==> src/rtl/ram_stream_reader_pkg.sv <==
// Shared definitions for the RAM stream reader: FSM state encoding and a
// ceil(log2) helper for sizing pointers and counters.
package ram_stream_reader_pkg;

  typedef enum logic [1:0] {
    StIdle = 2'd0,
    StRun  = 2'd1,
    StDone = 2'd2
  } state_e;

  // ceil(log2(value)); returns 0 for value <= 1.
  function automatic int unsigned clog2(input int unsigned value);
    int unsigned result;
    result = 0;
    while ((64'd1 << result) < 64'(value)) begin
      result = result + 1;
    end
    return result;
  endfunction

endpackage

==> src/rtl/ram_stream_reader_fifo.sv <==
// fifo_sync: synchronous FIFO used as the reader's output buffer.
// Ports:
//   clk_i, rst_ni   clock, asynchronous active-low reset
//   wr_en_i/wr_data_i  push (caller guarantees no push when full)
//   rd_en_i         pop (caller guarantees no pop when empty)
//   rd_data_o       head word, forced to 0 while empty
//   empty_o         FIFO empty
//   count_o         occupancy, 0..Depth
module fifo_sync
  import ram_stream_reader_pkg::*;
#(
  parameter int unsigned Width = 11,
  parameter int unsigned Depth = 4
) (
  input  logic                   clk_i,
  input  logic                   rst_ni,
  input  logic                   wr_en_i,
  input  logic [Width-1:0]       wr_data_i,
  input  logic                   rd_en_i,
  output logic [Width-1:0]       rd_data_o,
  output logic                   empty_o,
  output logic [clog2(Depth):0]  count_o
);

  localparam int unsigned PtrW = clog2(Depth);

  logic [Width-1:0] mem_q [Depth];
  logic [PtrW-1:0]  wr_ptr_q, rd_ptr_q;
  logic [PtrW:0]    count_q;

  always_ff @(posedge clk_i or negedge rst_ni) begin
    if (!rst_ni) begin
      wr_ptr_q <= '0;
      rd_ptr_q <= '0;
      count_q  <= '0;
    end else begin
      if (wr_en_i) wr_ptr_q <= wr_ptr_q + PtrW'(1);
      if (rd_en_i) rd_ptr_q <= rd_ptr_q + PtrW'(1);
      count_q <= count_q + {{PtrW{1'b0}}, wr_en_i} - {{PtrW{1'b0}}, rd_en_i};
    end
  end

  // Storage needs no reset: nothing is visible until a word is written.
  always_ff @(posedge clk_i) begin
    if (wr_en_i) mem_q[wr_ptr_q] <= wr_data_i;
  end

  assign empty_o   = (count_q == '0);
  assign count_o   = count_q;
  // Zeroing the head while empty keeps downstream data at 0 out of reset.
  assign rd_data_o = empty_o ? '0 : mem_q[rd_ptr_q];

endmodule

==> src/rtl/ram_stream_reader.sv <==
// ram_stream_reader: reads cfg_count consecutive words from a RAM starting at
// cfg_base_addr (wrapping) and streams them out over a valid/ready interface.
// Ports:
//   clk_i, rst_ni                   clock, asynchronous active-low reset
//   cfg_start_i/base_addr_i/count_i transfer request, sampled in idle only
//   busy_o, done_o                  status; done_o pulses once per transfer
//   s_read_req_o/addr_o/data_i      RAM read port, data RAM_LATENCY (0 or 1) later
//   m_valid_o/ready_i/data_o/last_o output stream, driven from the FIFO head
// FIFO_DEPTH must be a power of two, at least 4.
module ram_stream_reader
  import ram_stream_reader_pkg::*;
#(
  parameter int unsigned DATA_WIDTH  = 10,
  parameter int unsigned ADDR_WIDTH  = 12,
  parameter int unsigned RAM_LATENCY = 1,
  parameter int unsigned FIFO_DEPTH  = 4
) (
  input  logic                  clk_i,
  input  logic                  rst_ni,
  input  logic                  cfg_start_i,
  input  logic [ADDR_WIDTH-1:0] cfg_base_addr_i,
  input  logic [ADDR_WIDTH:0]   cfg_count_i,
  output logic                  busy_o,
  output logic                  done_o,
  output logic                  s_read_req_o,
  output logic [ADDR_WIDTH-1:0] s_read_addr_o,
  input  logic [DATA_WIDTH-1:0] s_read_data_i,
  output logic                  m_valid_o,
  input  logic                  m_ready_i,
  output logic [DATA_WIDTH-1:0] m_data_o,
  output logic                  m_last_o
);

  localparam int unsigned CntW = clog2(FIFO_DEPTH) + 1;
  localparam int unsigned OccW = CntW + 1;

  state_e                state_q, state_d;
  logic [ADDR_WIDTH-1:0] addr_q, addr_d;
  logic [ADDR_WIDTH:0]   rem_q, rem_d;
  logic                  rd_vld_q, rd_last_q;

  logic                  req_last;
  logic                  in_flight;
  logic                  pop;
  logic                  fifo_wr;
  logic                  fifo_wr_last;
  logic                  fifo_empty;
  logic [CntW-1:0]       fifo_cnt;
  logic [DATA_WIDTH:0]   fifo_head;
  logic [OccW-1:0]       occ;

  assign req_last  = (rem_q == (ADDR_WIDTH+1)'(1));
  assign in_flight = (RAM_LATENCY == 1) ? rd_vld_q : 1'b0;
  assign pop       = m_valid_o && m_ready_i;

  // Credit check: words that will still occupy a FIFO slot after this edge.
  assign occ = {{(OccW-1){1'b0}}, in_flight} + {1'b0, fifo_cnt} - {{(OccW-1){1'b0}}, pop};

  assign s_read_req_o  = (state_q == StRun) && (rem_q != '0) && (occ < OccW'(FIFO_DEPTH));
  assign s_read_addr_o = addr_q;

  // With zero latency the RAM answers in the request cycle, so write directly.
  assign fifo_wr      = (RAM_LATENCY == 1) ? rd_vld_q  : s_read_req_o;
  assign fifo_wr_last = (RAM_LATENCY == 1) ? rd_last_q : (s_read_req_o && req_last);

  always_comb begin
    state_d = state_q;
    addr_d  = addr_q;
    rem_d   = rem_q;
    case (state_q)
      StIdle: begin
        if (cfg_start_i) begin
          addr_d  = cfg_base_addr_i;
          rem_d   = cfg_count_i;
          state_d = (cfg_count_i == '0) ? StDone : StRun;
        end
      end
      StRun: begin
        if (s_read_req_o) begin
          addr_d = addr_q + ADDR_WIDTH'(1);
          rem_d  = rem_q - (ADDR_WIDTH+1)'(1);
        end
        if (pop && m_last_o) state_d = StDone;
      end
      StDone:  state_d = StIdle;
      default: state_d = StIdle;
    endcase
  end

  always_ff @(posedge clk_i or negedge rst_ni) begin
    if (!rst_ni) begin
      state_q   <= StIdle;
      addr_q    <= '0;
      rem_q     <= '0;
      rd_vld_q  <= 1'b0;
      rd_last_q <= 1'b0;
    end else begin
      state_q   <= state_d;
      addr_q    <= addr_d;
      rem_q     <= rem_d;
      rd_vld_q  <= s_read_req_o;
      rd_last_q <= s_read_req_o && req_last;
    end
  end

  fifo_sync #(
    .Width (DATA_WIDTH + 1),
    .Depth (FIFO_DEPTH)
  ) u_fifo (
    .clk_i     (clk_i),
    .rst_ni    (rst_ni),
    .wr_en_i   (fifo_wr),
    .wr_data_i ({fifo_wr_last, s_read_data_i}),
    .rd_en_i   (pop),
    .rd_data_o (fifo_head),
    .empty_o   (fifo_empty),
    .count_o   (fifo_cnt)
  );

  assign m_valid_o = !fifo_empty;
  assign m_last_o  = fifo_head[DATA_WIDTH];
  assign m_data_o  = fifo_head[DATA_WIDTH-1:0];

  assign busy_o = (state_q != StIdle);
  assign done_o = (state_q == StDone);

endmodule
==> config.mk <==
export PLATFORM = ihp-sg13g2
export DESIGN_NAME = ram_stream_reader
export DESIGN_NICKNAME = d
export VERILOG_FILES = /design/src/rtl/ram_stream_reader_pkg.sv /design/src/rtl/ram_stream_reader_fifo.sv /design/src/rtl/ram_stream_reader.sv
export SDC_FILE = /design/constraint.sdc
export NUM_CORES = 1
export LEC_CHECK = 0
export ABC_AREA = 1
export CAP_MARGIN = 20
export CORE_MARGIN = 25
export CORE_UTILIZATION = 38
export CTS_CLUSTER_SIZE = 7
export DETAILED_ROUTE_END_ITERATION = 16
export DONT_BUFFER_PORTS = 1
export HOLD_SLACK_MARGIN = 0.06
export PLACE_DENSITY_LB_ADDON = 0.05
export REMOVE_ABC_BUFFERS = 1
export SYNTH_ARGS = -nofsm -noshare
export SYNTH_HDL_FRONTEND = slang
export SYNTH_SLANG_ARGS = --single-unit
export TNS_END_PERCENT = 100
==> constraint.sdc <==
create_clock -name clk_i -period 2.8 [get_ports clk_i]
set_input_delay 0.7 -clock clk_i [delete_from_list [all_inputs] [get_ports clk_i]]
set_output_delay 0.7 -clock clk_i [all_outputs]
set_load 0.01 [all_outputs]
After elaboration in Yosys (flattened, before gate mapping)
Memory sizes are Yosys's and may differ from the RTL's.
Index checks and enable logic that the tools add are counted.
{"block": "classes", "n_addsub": 8, "n_eq_ne": 6, "muxes": 13, "order_cmp": 1, "reduce_logical": 14}
{"operator": "$mux 13", "n": 2}
{"operator": "$pmux 13 s2", "n": 1}
{"operator": "$mux 12", "n": 2}
{"operator": "$pmux 12 s2", "n": 1}
{"operator": "$eq 13x1->1 const B", "n": 1}
{"operator": "$logic_not 13->1", "n": 1}
{"operator": "$reduce_bool 13->1", "n": 1}
{"operator": "$sub 13x1->13 const B", "n": 1}
{"operator": "$add 12x1->12 const B", "n": 1}
{"operator": "$mux 11", "n": 1}
{"operator": "$mux 2", "n": 3}
{"operator": "$logic_and 1x1->1", "n": 5}
{"operator": "$add 1x3->4", "n": 1}
{"operator": "$add 2x1->2 const B", "n": 2}
{"operator": "$lt 4x3->1 const B", "n": 1}
{"operator": "$ne 2x2->1 const B", "n": 2}
{"operator": "$pmux 2 s2", "n": 1}
{"operator": "$reduce_bool 2->1", "n": 2}
{"operator": "$sub 4x1->4", "n": 1}
{"operator": "$add 3x1->3", "n": 1}
{"operator": "$logic_not 3->1", "n": 1}
{"operator": "$reduce_and 3->1", "n": 1}
{"operator": "$sub 3x1->3", "n": 1}
{"operator": "$eq 2x1->1 const B", "n": 1}
{"operator": "other kinds (6)", "n": 7}
{"block": "totals", "out_inout_bits": 27, "ff_bits": 36, "ramBits": 44, "word_cells": 51, "n_memories": 1}
{"memory": "u_fifo.mem_q", "words": 4, "width": 11, "read_ports": 1, "rd_ports_with_merged_regs": 0, "wr": 1, "line": "ram_stream_reader_fifo.sv:27", "rtl": "logic [Width-1:0] mem_q [Depth];"}

Longest topological paths before layout
Gate-level depths: netlist of the first run.
{"block": "logic_depth", "ltp_word": 8, "mapped_depth": 14, "mapped_depth_nobuf": 12}

Cells and area by module
A second synthesis of the first run with hierarchy kept.
{"block": "hier_totals", "hier_cells": 532, "hier_area_um2": 7863.3}
{"module": "fifo_sync", "cells_each": 278, "area_per_inst_um2": 4534.2, "instances": 1, "seq_area_each_um2": 2498.4}
{"module": "ram_stream_reader", "cells_each": 254, "area_per_inst_um2": 3329.1, "instances": 1, "seq_area_each_um2": 1420.7}

Worst setup path after synthesis of the first run
No wires, ideal clock.
{"block": "synth_path", "kind": "input to output", "startpoint": "input m_ready_i", "endpoint": "output s_read_req_o", "required_time_ns": 2.100, "slack_ns": 0.729, "arrival_time_ns": 1.371, "path_stages": 10, "path_cell_list": "inv_2 nor3_2 nor2b_1 nor2_1 nand2_2 nand2_1 nand2_1 nand2_1 nand2_2 inv_1"}
{"block": "synth_via", "elab_chain_cells": 4}
{"item": "start, declared", "line": "ram_stream_reader.sv:29", "rtl": "input logic m_ready_i,"}
{"item": "$logic_and 1x1->1", "line": "ram_stream_reader.sv:54", "rtl": "assign pop = m_valid_o && m_ready_i;"}
{"item": "$sub 4x1->4", "line": "ram_stream_reader.sv:57", "rtl": "assign occ = {{(OccW-1){1'b0}}, in_flight} + {1'b0, fifo_cnt} - {{(OccW-1){1'b0}}, pop};"}
{"item": "$lt 4x3->1", "line": "ram_stream_reader.sv:59", "rtl": "assign s_read_req_o = (state_q == StRun) && (rem_q != '0) && (occ < OccW'(FIFO_DEPTH));"}
{"item": "$logic_and 1x1->1", "line": "ram_stream_reader.sv:59"}
{"item": "end, declared", "line": "ram_stream_reader.sv:25", "rtl": "output logic s_read_req_o,"}
Every way passes these cells.

Worst setup path after layout of the first run
Ends and elaborated chain as after synthesis.

==> impl_metrics.ini, run 1 <==
[status]
status = finished, violations left
violations = fanout limit

[critical_path]
cp_slowest_cell = nor2_1
crit_start = m_ready_i
crit_family = simple AND/OR/NAND/NOR gates
max_stage_delay_ns = 0.13
startpoint_type = primary input
path_cells = inv_2 > nor3_2 > nor2b_1 > nor2_1 > nand2_2 > nand2_1 > nand2_1 > nand2_1 > nand2_2 > inv_1
worstReg2RegStart = rem_q[0]
r2r_cells = 12
crit_fanout = 3
critical_path.most_common_cell = nand2_1
crit_buf_inv = 2
cp.depth = 10
critPathKind = in2out
crit_required_ns = 2.10
endpoint_kind = primary output
cp.arrival_ns = 1.49

[clock_network]
clk_path_buf_depth = 2
cts_resized = 0
cts_htree_levels = 4
cts-hold-fix-buffers = 0
path_clk_slew_ns = 0.03
cts_sinks = 80
cts_buffers = 17
cts_setup_buffers = 0
cts_tree = done
clock_latency_ns = 0.29
cts_root_buf = buf_8

[die]
dieArea_um2 = 37440
pin_count = 66
taps = 0
coreArea_um2 = 20010
die_h_um = 193.5
die_x_um = 193.5
start_util_pct = 39.12
row_count = 37

[logic_synthesis]
ys.flop_type = dfrbpq_1
avgSynthCellArea_um2 = 14.39
yosysUniqueCellTypes = 26
synth.yosys.seq_area_share_pct = 50.08
syn_area_um2 = 7826
ys_seq_elements = 80
ys_warn_count = 1
syn_inst = 544

[detailed_routing]
dr.pass1.iters = 4
drtIter0Drc = 171
avgRoutedWirePerCell_um = 24.66
drt-metal2-wl_um = 8154
num_vias = 3495
ant_nets = 0
drt_drc_violations_left = 0
wl_metal3_um = 6677
wl_um = 15000
viasPerCell = 5.748
wl_metal4_um = 148

[final_layout]
utilization_pct = 44.01
fin_nets = 649
drive_above_1_share_pct = 5.592
area_growth_pct = 12.50
diodes = 0
final_common_cell = nand2_1
final_cell_mix = nand2_1, o21ai_1, dfrbpq_1

[global_routing]
grt_util_all_layers_pct = 5.612
grt_remaining_overflow = 0
grt_pass1_vias = 3613
grt_pass1_wl_um = 23600
grt_max_degree = 37
antenna_found_initial = 0

[sta]
rsz0062_at_grt = false
max-slew-margin-rel_pct = 76.97
hold_viol_final = 0
drv_slew = 0
worst_pin_slew_ns = 0.5775
finClkSkew_ns = 0.003497
setup_viol = 0
tns_ns = 0
period_minus_slack_ns = 2.193
fmax_mhz = 455.9
drv_fanout = 1
fin_crit_sh_pct = 78.34

[pwr]
power_frac_comb_pct = 28.3
power_density_nw_per_um2 = 596.2
clockPowerShare_pct = 23.4
power.leakage_nw = 739.3
switching_share_pct = 29.60
max-vdd-ir-drop_v = 0.009785
internal_power_mw = 3.694
switchingPower_mw = 1.554
p_seq_share_pct = 48.3

[min_path]
min_from = u_fifo.mem_q[1][10]
hp-class = reg2reg
min_path_cells = 2

[flow_run]
maxCapViolations = 0

[place]
portBuffers = 0
hpwl_um = 11450
place_congestion = 0.4858
-- final timing paths --
kind / endpoint / slack (ns)
min in group asynchronous: s_read_addr_o[1] / 0.51
hold / removal: u_fifo.mem_q[1][10] / 0.29
max in group asynchronous: u_fifo.count_o[0] / 2.25
setup / recovery: s_read_req_o / 0.61
hold reg to reg: u_fifo.mem_q[1][10] / 0.29
setup reg to reg: rem_q[5] / 1.17
-- stage by stage --
| step | hold slack (ns) | worst slack (ns) | cells | area (um^2) | power (mW) |
|---|---|---|---|---|---|
| 4_1_cts | 0.2884 | 0.5698 | 608 | 8803 | 5.323 |
| 6_report | 0.2869 | 0.6066 | 608 | 8803 | 5.248 |
| 5_1_grt | 0.3032 | 0.4600 | 608 | 8803 | 5.617 |
| 3_5_place_dp | 0.2790 | 0.5884 | 591 | 8054 | 4.074 |
| 3_3_place_gp | 0.2743 | 0.6136 | 591 | 8054 | 4.034 |
| 2_1_floorplan | 0.2601 | 0.2751 | 557 | 7807 | 3.587 |
-- cell families (layout without fill, tap and decap cells) --
kind of cell	count (synthesis)	after routing	synth area share [%]
AOI/OAI and AO/OA	137	137	16.18
DFF	80	80	50.08
and+or+nand+nor	214	214	22.49
buffers and inverters	102	123	9.298
xor gates and xnor gates	10	10	1.855
other	1	44	0.09274
-- worst min-delay path, cell delays in order, from the launching register on --
cell and delay (ns):
dfrbpq_1 0.17, nand2_1 0.04, o21ai_1 0.04
-- per-layer routing --
layer	vias up	share of wire, %	global-route usage (%)
Metal3	47	45	9.150
Metal2	1549	54	13.80
Metal5	-	0.11	0
Metal1	1895	-	-
Metal4	4	0.99	0
-- power groups by stage --
stage	combinational, mW	clock [mW]	sequential (mW)
floorplan	1.10	0	2.48
global placement	1.48	0	2.55
finish	1.49	1.23	2.53
CTS	1.52	1.25	2.55
detailed placement	1.52	0	2.56
global route	1.73	1.29	2.59
-- layout make-up --
| class | count | area [um^2] |
|---|---|---|
| Sequential cell | 80 | 3919 |
| Multi-Input combinational cell | 361 | 3172 |
| Inverter | 72 | 397.4 |
| Timing Repair Buffer | 34 | 246.8 |
| Fill cell | 1248 | 11200 |
| Clock buffer | 17 | 749.3 |
| Tie cell | 44 | 319.3 |
-- Yosys cell counts, types with 4 or more instances --
master,instances,area share [%]
nand2_2,6,0.83
buf_1,22,2.0
inv_1,69,4.8
dfrbpq_1,80,50
xnor2_1,7,1.3
nor2_1,28,2.6
nor2b_1,5,0.58
a21oi_1,40,4.6
nand4_1,5,0.70
nand3_1,24,2.8
buf_8,6,1.8
nand2b_1,28,3.2
nor3_1,5,0.58
nand2_1,102,9.5
o21ai_1,90,10
nor4_1,4,0.56
-- sequential cells by signal, indices dropped and copies added, names as in the netlist --
| name | flops |
|---|---|
| u_fifo.mem_q | 44 |
| rem_q | 13 |
| s_read_addr_o | 12 |
| u_fifo.count_o | 3 |
| state_q | 2 |
| u_fifo.rd_ptr_q | 2 |
| u_fifo.wr_ptr_q | 2 |
| fifo_wr | 1 |
| fifo_wr_last | 1 |
Note: power is estimated with default switching activity, not from simulation.
==> run 2: changes to the inputs <==
clock period = 1.91 ns   (was 2.8 ns; I/O delays follow)
==> impl_metrics.ini, run 2 (synthesis gave the netlist of run 1 again) <==
[min_path]
hp-class = in2async

[die]
die_x_um = 193.5
row_count = 37
die_h_um = 193.5
dieArea_um2 = 37440
pin_count = 66
start_util_pct = 39.12
coreArea_um2 = 20010
taps = 0

[clock_network]
clock_latency_ns = 0.30
cts_buffers = 17
cts_htree_levels = 4
path_clk_slew_ns = 0.03
clk_path_buf_depth = 2
cts_sinks = 80
cts-hold-fix-buffers = 0
cts_root_buf = buf_8
cts_tree = done

[final_layout]
regMostFlops = u_fifo.mem_q
final_common_cell = nand2_1
area_growth_pct = 13.15
largest_reg_flops = 44
fin_nets = 655
diodes = 0
drive_above_1_share_pct = 6.026
fill_cells = 1247
final_cell_mix = nand2_1, o21ai_1, dfrbpq_1

[sta]
fin_crit_sh_pct = 92.17
max-slew-margin-rel_pct = 88.84
drv_slew = 0
fmax_mhz = 568.1
tns_ns = 0
worst_pin_slew_ns = 0.2797
worst_slack_ns = 0.1496
rsz0062_at_grt = false
drv_fanout = 1
hold_viol_final = 0
period_minus_slack_ns = 1.760
finClkSkew_ns = 0.005430
setup_viol = 0

[critical_path]
path_cells = nor2_2 > nand2_2 > inv_2 > nand2_1 > nor2_2 > a21oi_2 > nor2b_1 > nand2_2 > inv_1
cp.arrival_ns = 1.28
startpoint_type = flip-flop
worstReg2RegStart = rem_q[0]
critPathKind = reg2out
crit_fanout = 5
crit_start = rem_q[0]
crit_required_ns = 1.43
endpoint_kind = primary output
endpoint = s_read_req_o
r2r_cells = 11
cp_slowest_cell = dfrbpq_1
worstReg2RegEnd = rem_q[6]
reg2reg_setup_slack_ns = 0.45
max_stage_delay_ns = 0.22

[place]
portBuffers = 0
place_congestion = 0.4914
hpwl_um = 11260
pre_cts_slack_ns = 0.1708

[detailed_routing]
ant_nets = 0
dr.pass1.iters = 4
avgRoutedWirePerCell_um = 24.05
drtIter0Drc = 160
drt_drc_violations_left = 0
viasPerCell = 5.668
num_vias = 3480
wl_um = 14770

[pwr]
max-vdd-ir-drop_v = 0.006465
clockPowerShare_pct = 23.4
power_density_nw_per_um2 = 868.0
p_seq_share_pct = 48.2
power_frac_comb_pct = 28.5
internal_power_mw = 5.428
power.leakage_nw = 735.1
switchingPower_mw = 2.257
power_mw = 7.685
switching_share_pct = 29.37

[global_routing]
grt_pass1_wl_um = 23310
grt_remaining_overflow = 0
grt_pass1_vias = 3571
grt_max_degree = 37
grt_util_all_layers_pct = 5.583
antenna_found_initial = 0

[status]
violations = fanout limit
status = finished, violations left

[flow_run]
maxCapViolations = 0
## run 2: worst max-delay path: cells and delay by family (launching register included)
kind,cells,cell delay [ns]
buffers and inverters,2,0.13
DFF,1,0.22
and+or+nand+nor,6,0.57
AOI/OAI and AO/OA,1,0.09
## run 2: worst min path at each step
stage | to | startpoint | slack (ns)
global placement | u_fifo.rd_ptr_q[1] | u_fifo.rd_ptr_q[1] | 0.27
global route | s_read_addr_o[1] | rst_ni | 0.28
CTS | s_read_addr_o[2] | rst_ni | 0.28
detailed placement | u_fifo.mem_q[0][9] | u_fifo.mem_q[0][9] | 0.28
finish | s_read_addr_o[1] | rst_ni | 0.28
floorplan | u_fifo.rd_ptr_q[1] | u_fifo.rd_ptr_q[1] | 0.26
## run 2: stage by stage
step / instances / util [%] / hold WS, ns / cell area (um^2)
after floorplan: 557 / - / 0.2601 / 7807
after CTS: 610 / 44.10 / 0.2793 / 8822
after detailed placement: 593 / 40.35 / 0.2793 / 8072
after global routing: 614 / 44.26 / 0.2777 / 8854
final: 614 / 44.26 / 0.2849 / 8854
after global placement: 593 / 40.35 / 0.2710 / 8072
## run 2: final cells by class
cell class | instances | area, um^2 | share of cell area [%]
clock buffers | 17 | 749.3 | 8.463
inverters | 72 | 397.4 | 4.488
multi-input cells | 361 | 3175 | 35.86
flip-flops and latches | 80 | 3919 | 44.26
tie cells | 44 | 319.3 | 3.607
repair buffers | 40 | 293.9 | 3.320
## run 2: what timing repair did
| action | in CTS | in global routing |
|---|---|---|
| setup buffers | 0 | 4 |
| setup endpoints to repair | 0 | 1 |
| resized for setup | 0 | 1 |
## run 2: per-layer routing
| layer | track usage [%] | routed length (um) | part of all wire, % | up-vias |
|---|---|---|---|---|
| Metal3 | 9.056 | 6618 | 45 | 30 |
| Metal2 | 13.79 | 8019 | 54 | 1543 |
| Metal4 | 0 | 130 | 0.88 | 0 |
| Metal1 | - | - | - | 1907 |
| Metal5 | 0 | 0 | 0 | - |
## run 2: power groups by stage
stage	Sequential, mW	Clock, mW	Combinational (mW)
2_1_floorplan	3.64	0	1.62
3_3_place_gp	3.73	0	2.19
3_5_place_dp	3.74	0	2.23
4_1_cts	3.72	1.83	2.24
5_1_grt	3.78	1.90	2.56
6_report	3.70	1.79	2.19
==> run 3: changes to the inputs <==
CELL_PAD_IN_SITES_DETAIL_PLACEMENT = 1   (was default)
CELL_PAD_IN_SITES_GLOBAL_PLACEMENT = 2   (was default)
CORE_UTILIZATION = 36   (was 38)
==> impl_metrics.ini, run 3 (synthesis gave the netlist of run 1 again) <==
[status]
status = finished, violations left
violations = fanout limit

[final_layout]
fin_nets = 655
largest_reg_flops = 44
area_growth_pct = 13.38
final_cell_mix = nand2_1, o21ai_1, dfrbpq_1
stdcell_count = 614
regMostFlops = u_fifo.mem_q
diodes = 0
final_common_cell = nand2_1
regArea_um2 = 3921
drive_above_1_share_pct = 7.003
fill_cells = 1507
multiInputGateArea_um2 = 3179

[sta]
tns_ns = 0
whs_ns = 0.2864
fmax_mhz = 565.8
drv_fanout = 1
max-slew-margin-rel_pct = 86.54
finClkSkew_ns = 0.009639
drv_slew = 0
period_minus_slack_ns = 1.767
worst_pin_slew_ns = 0.3376
hold_viol_final = 0
fin_crit_sh_pct = 92.53
worst_slack_ns = 0.1427
setup_viol = 0

[pwr]
power_density_nw_per_um2 = 875.6
power_mw = 7.769
clockPowerShare_pct = 23.0
switchingPower_mw = 2.308
internal_power_mw = 5.460
p_seq_share_pct = 47.7
power_frac_comb_pct = 29.3
power.leakage_nw = 751.9
max-vdd-ir-drop_v = 0.007647
switching_share_pct = 29.71

[critical_path]
crit_required_ns = 1.43
worstReg2RegStart = u_fifo.count_o[2]
startpoint_type = flip-flop
cp.arrival_ns = 1.29
worstReg2RegEnd = s_read_addr_o[0]
endpoint_kind = primary output
critical_path.most_common_cell = nand2_1
cp_slowest_cell = dfrbpq_1
reg2reg_setup_slack_ns = 0.42
path_cells = nor2_1 > nor3_2 > xnor2_1 > nand2_2 > nand2_1 > nand2_1 > nand2_1 > nand2_2 > inv_2
crit_fanout = 3
critPathKind = reg2out
crit_start = u_fifo.count_o[2]
endpoint = s_read_req_o
r2r_cells = 13
max_stage_delay_ns = 0.20

[die]
start_util_pct = 37.09
taps = 0
die_x_um = 197.4
pin_count = 66
coreArea_um2 = 21100
die_h_um = 197.4
dieArea_um2 = 38980
row_count = 38

[clock_network]
cts_tree = done
clock_latency_ns = 0.30
cts-hold-fix-buffers = 0
clk_path_buf_depth = 2
path_clk_slew_ns = 0.03
cts_root_buf = buf_8
cts_buffers = 17
cts_sinks = 80
cts_htree_levels = 4

[detailed_routing]
dr.pass1.iters = 4
drt_drc_violations_left = 0
drtIter0Drc = 103
ant_nets = 0
num_vias = 3466
wl_um = 15890
avgRoutedWirePerCell_um = 25.87
viasPerCell = 5.645

[flow_run]
maxCapViolations = 0

[min_path]
hp-class = in2async

[place]
dp_cells = 594
hpwl_um = 12360
place_congestion = 0.5004
portBuffers = 0
pre_cts_slack_ns = 0.1324

[global_routing]
grt_remaining_overflow = 0
antenna_found_initial = 0
grt_pass1_vias = 3762
grt_max_degree = 37
grt_pass1_wl_um = 24830
grt_util_all_layers_pct = 5.610
run 3: cell types whose count changed in the layout (fill, tap and decap cells not counted):
cell / before / now
buf_1: 38 / 35
buf_2: 2 / 4
buf_4: 0 / 1
dfrbpq_1: 80 / 79
dfrbpq_2: 0 / 1
inv_1: 69 / 68
inv_2: 3 / 4
nor2b_1: 5 / 4
nor2b_2: 0 / 1
run 3: area by class of cell:
cell class	instances	share of cell area, %
inverter	72	4.499
timing repair buffer	40	3.436
sequential	80	44.19
multi-input combinational	361	35.83
tie	44	3.599
clock buffer	17	8.446
run 3: how the worst min path moves through the flow:
| stage | end | slack [ns] | startpoint |
|---|---|---|---|
| global placement | u_fifo.mem_q[1][4] | 0.27 | u_fifo.mem_q[1][4] |
| global route | s_read_addr_o[0] | 0.28 | rst_ni |
| finish | s_read_addr_o[1] | 0.29 | rst_ni |
| detailed placement | u_fifo.rd_ptr_q[1] | 0.28 | u_fifo.rd_ptr_q[1] |
| CTS | s_read_addr_o[1] | 0.29 | rst_ni |
| floorplan | u_fifo.rd_ptr_q[1] | 0.26 | u_fifo.rd_ptr_q[1] |
run 3: repair_timing:
| item | CTS | global route |
|---|---|---|
| resized for setup | 0 | 4 |
| setup buffers | 0 | 3 |
| setup endpoints to repair | 0 | 1 |
run 3: metal layers:
metal / wire length [um] / part of all wire, % / track usage [%]
Metal2: 8814 / 55 / 13.79
Metal4: 11 / 0.069 / 0
Metal5: 0 / 0 / 0
Metal3: 7059 / 44 / 9.137
run 3: critical path, delay by kind of cell, from the launching register on:
family                    cells  cell delay, ns
xor gates and xnor gates      1            0.17
DFF                           1            0.20
and+or+nand+nor               7            0.56
buffers and inverters         1            0.07
run 3: through the flow:
stage	utilization, %	area [um^2]
after floorplan	-	7807
after CTS	41.90	8840
after global placement	38.35	8090
after global routing	42.05	8872
after detailed placement	38.35	8090
final	42.05	8872
run 3: power by group through the flow:
| stage | clock network [mW] | registers [mW] | logic [mW] |
|---|---|---|---|
| global placement | 0 | 3.74 | 2.23 |
| global route | 1.90 | 3.79 | 2.63 |
| CTS | 1.83 | 3.73 | 2.31 |
| floorplan | 0 | 3.64 | 1.62 |
| finish | 1.79 | 3.71 | 2.27 |
| detailed placement | 0 | 3.74 | 2.30 |
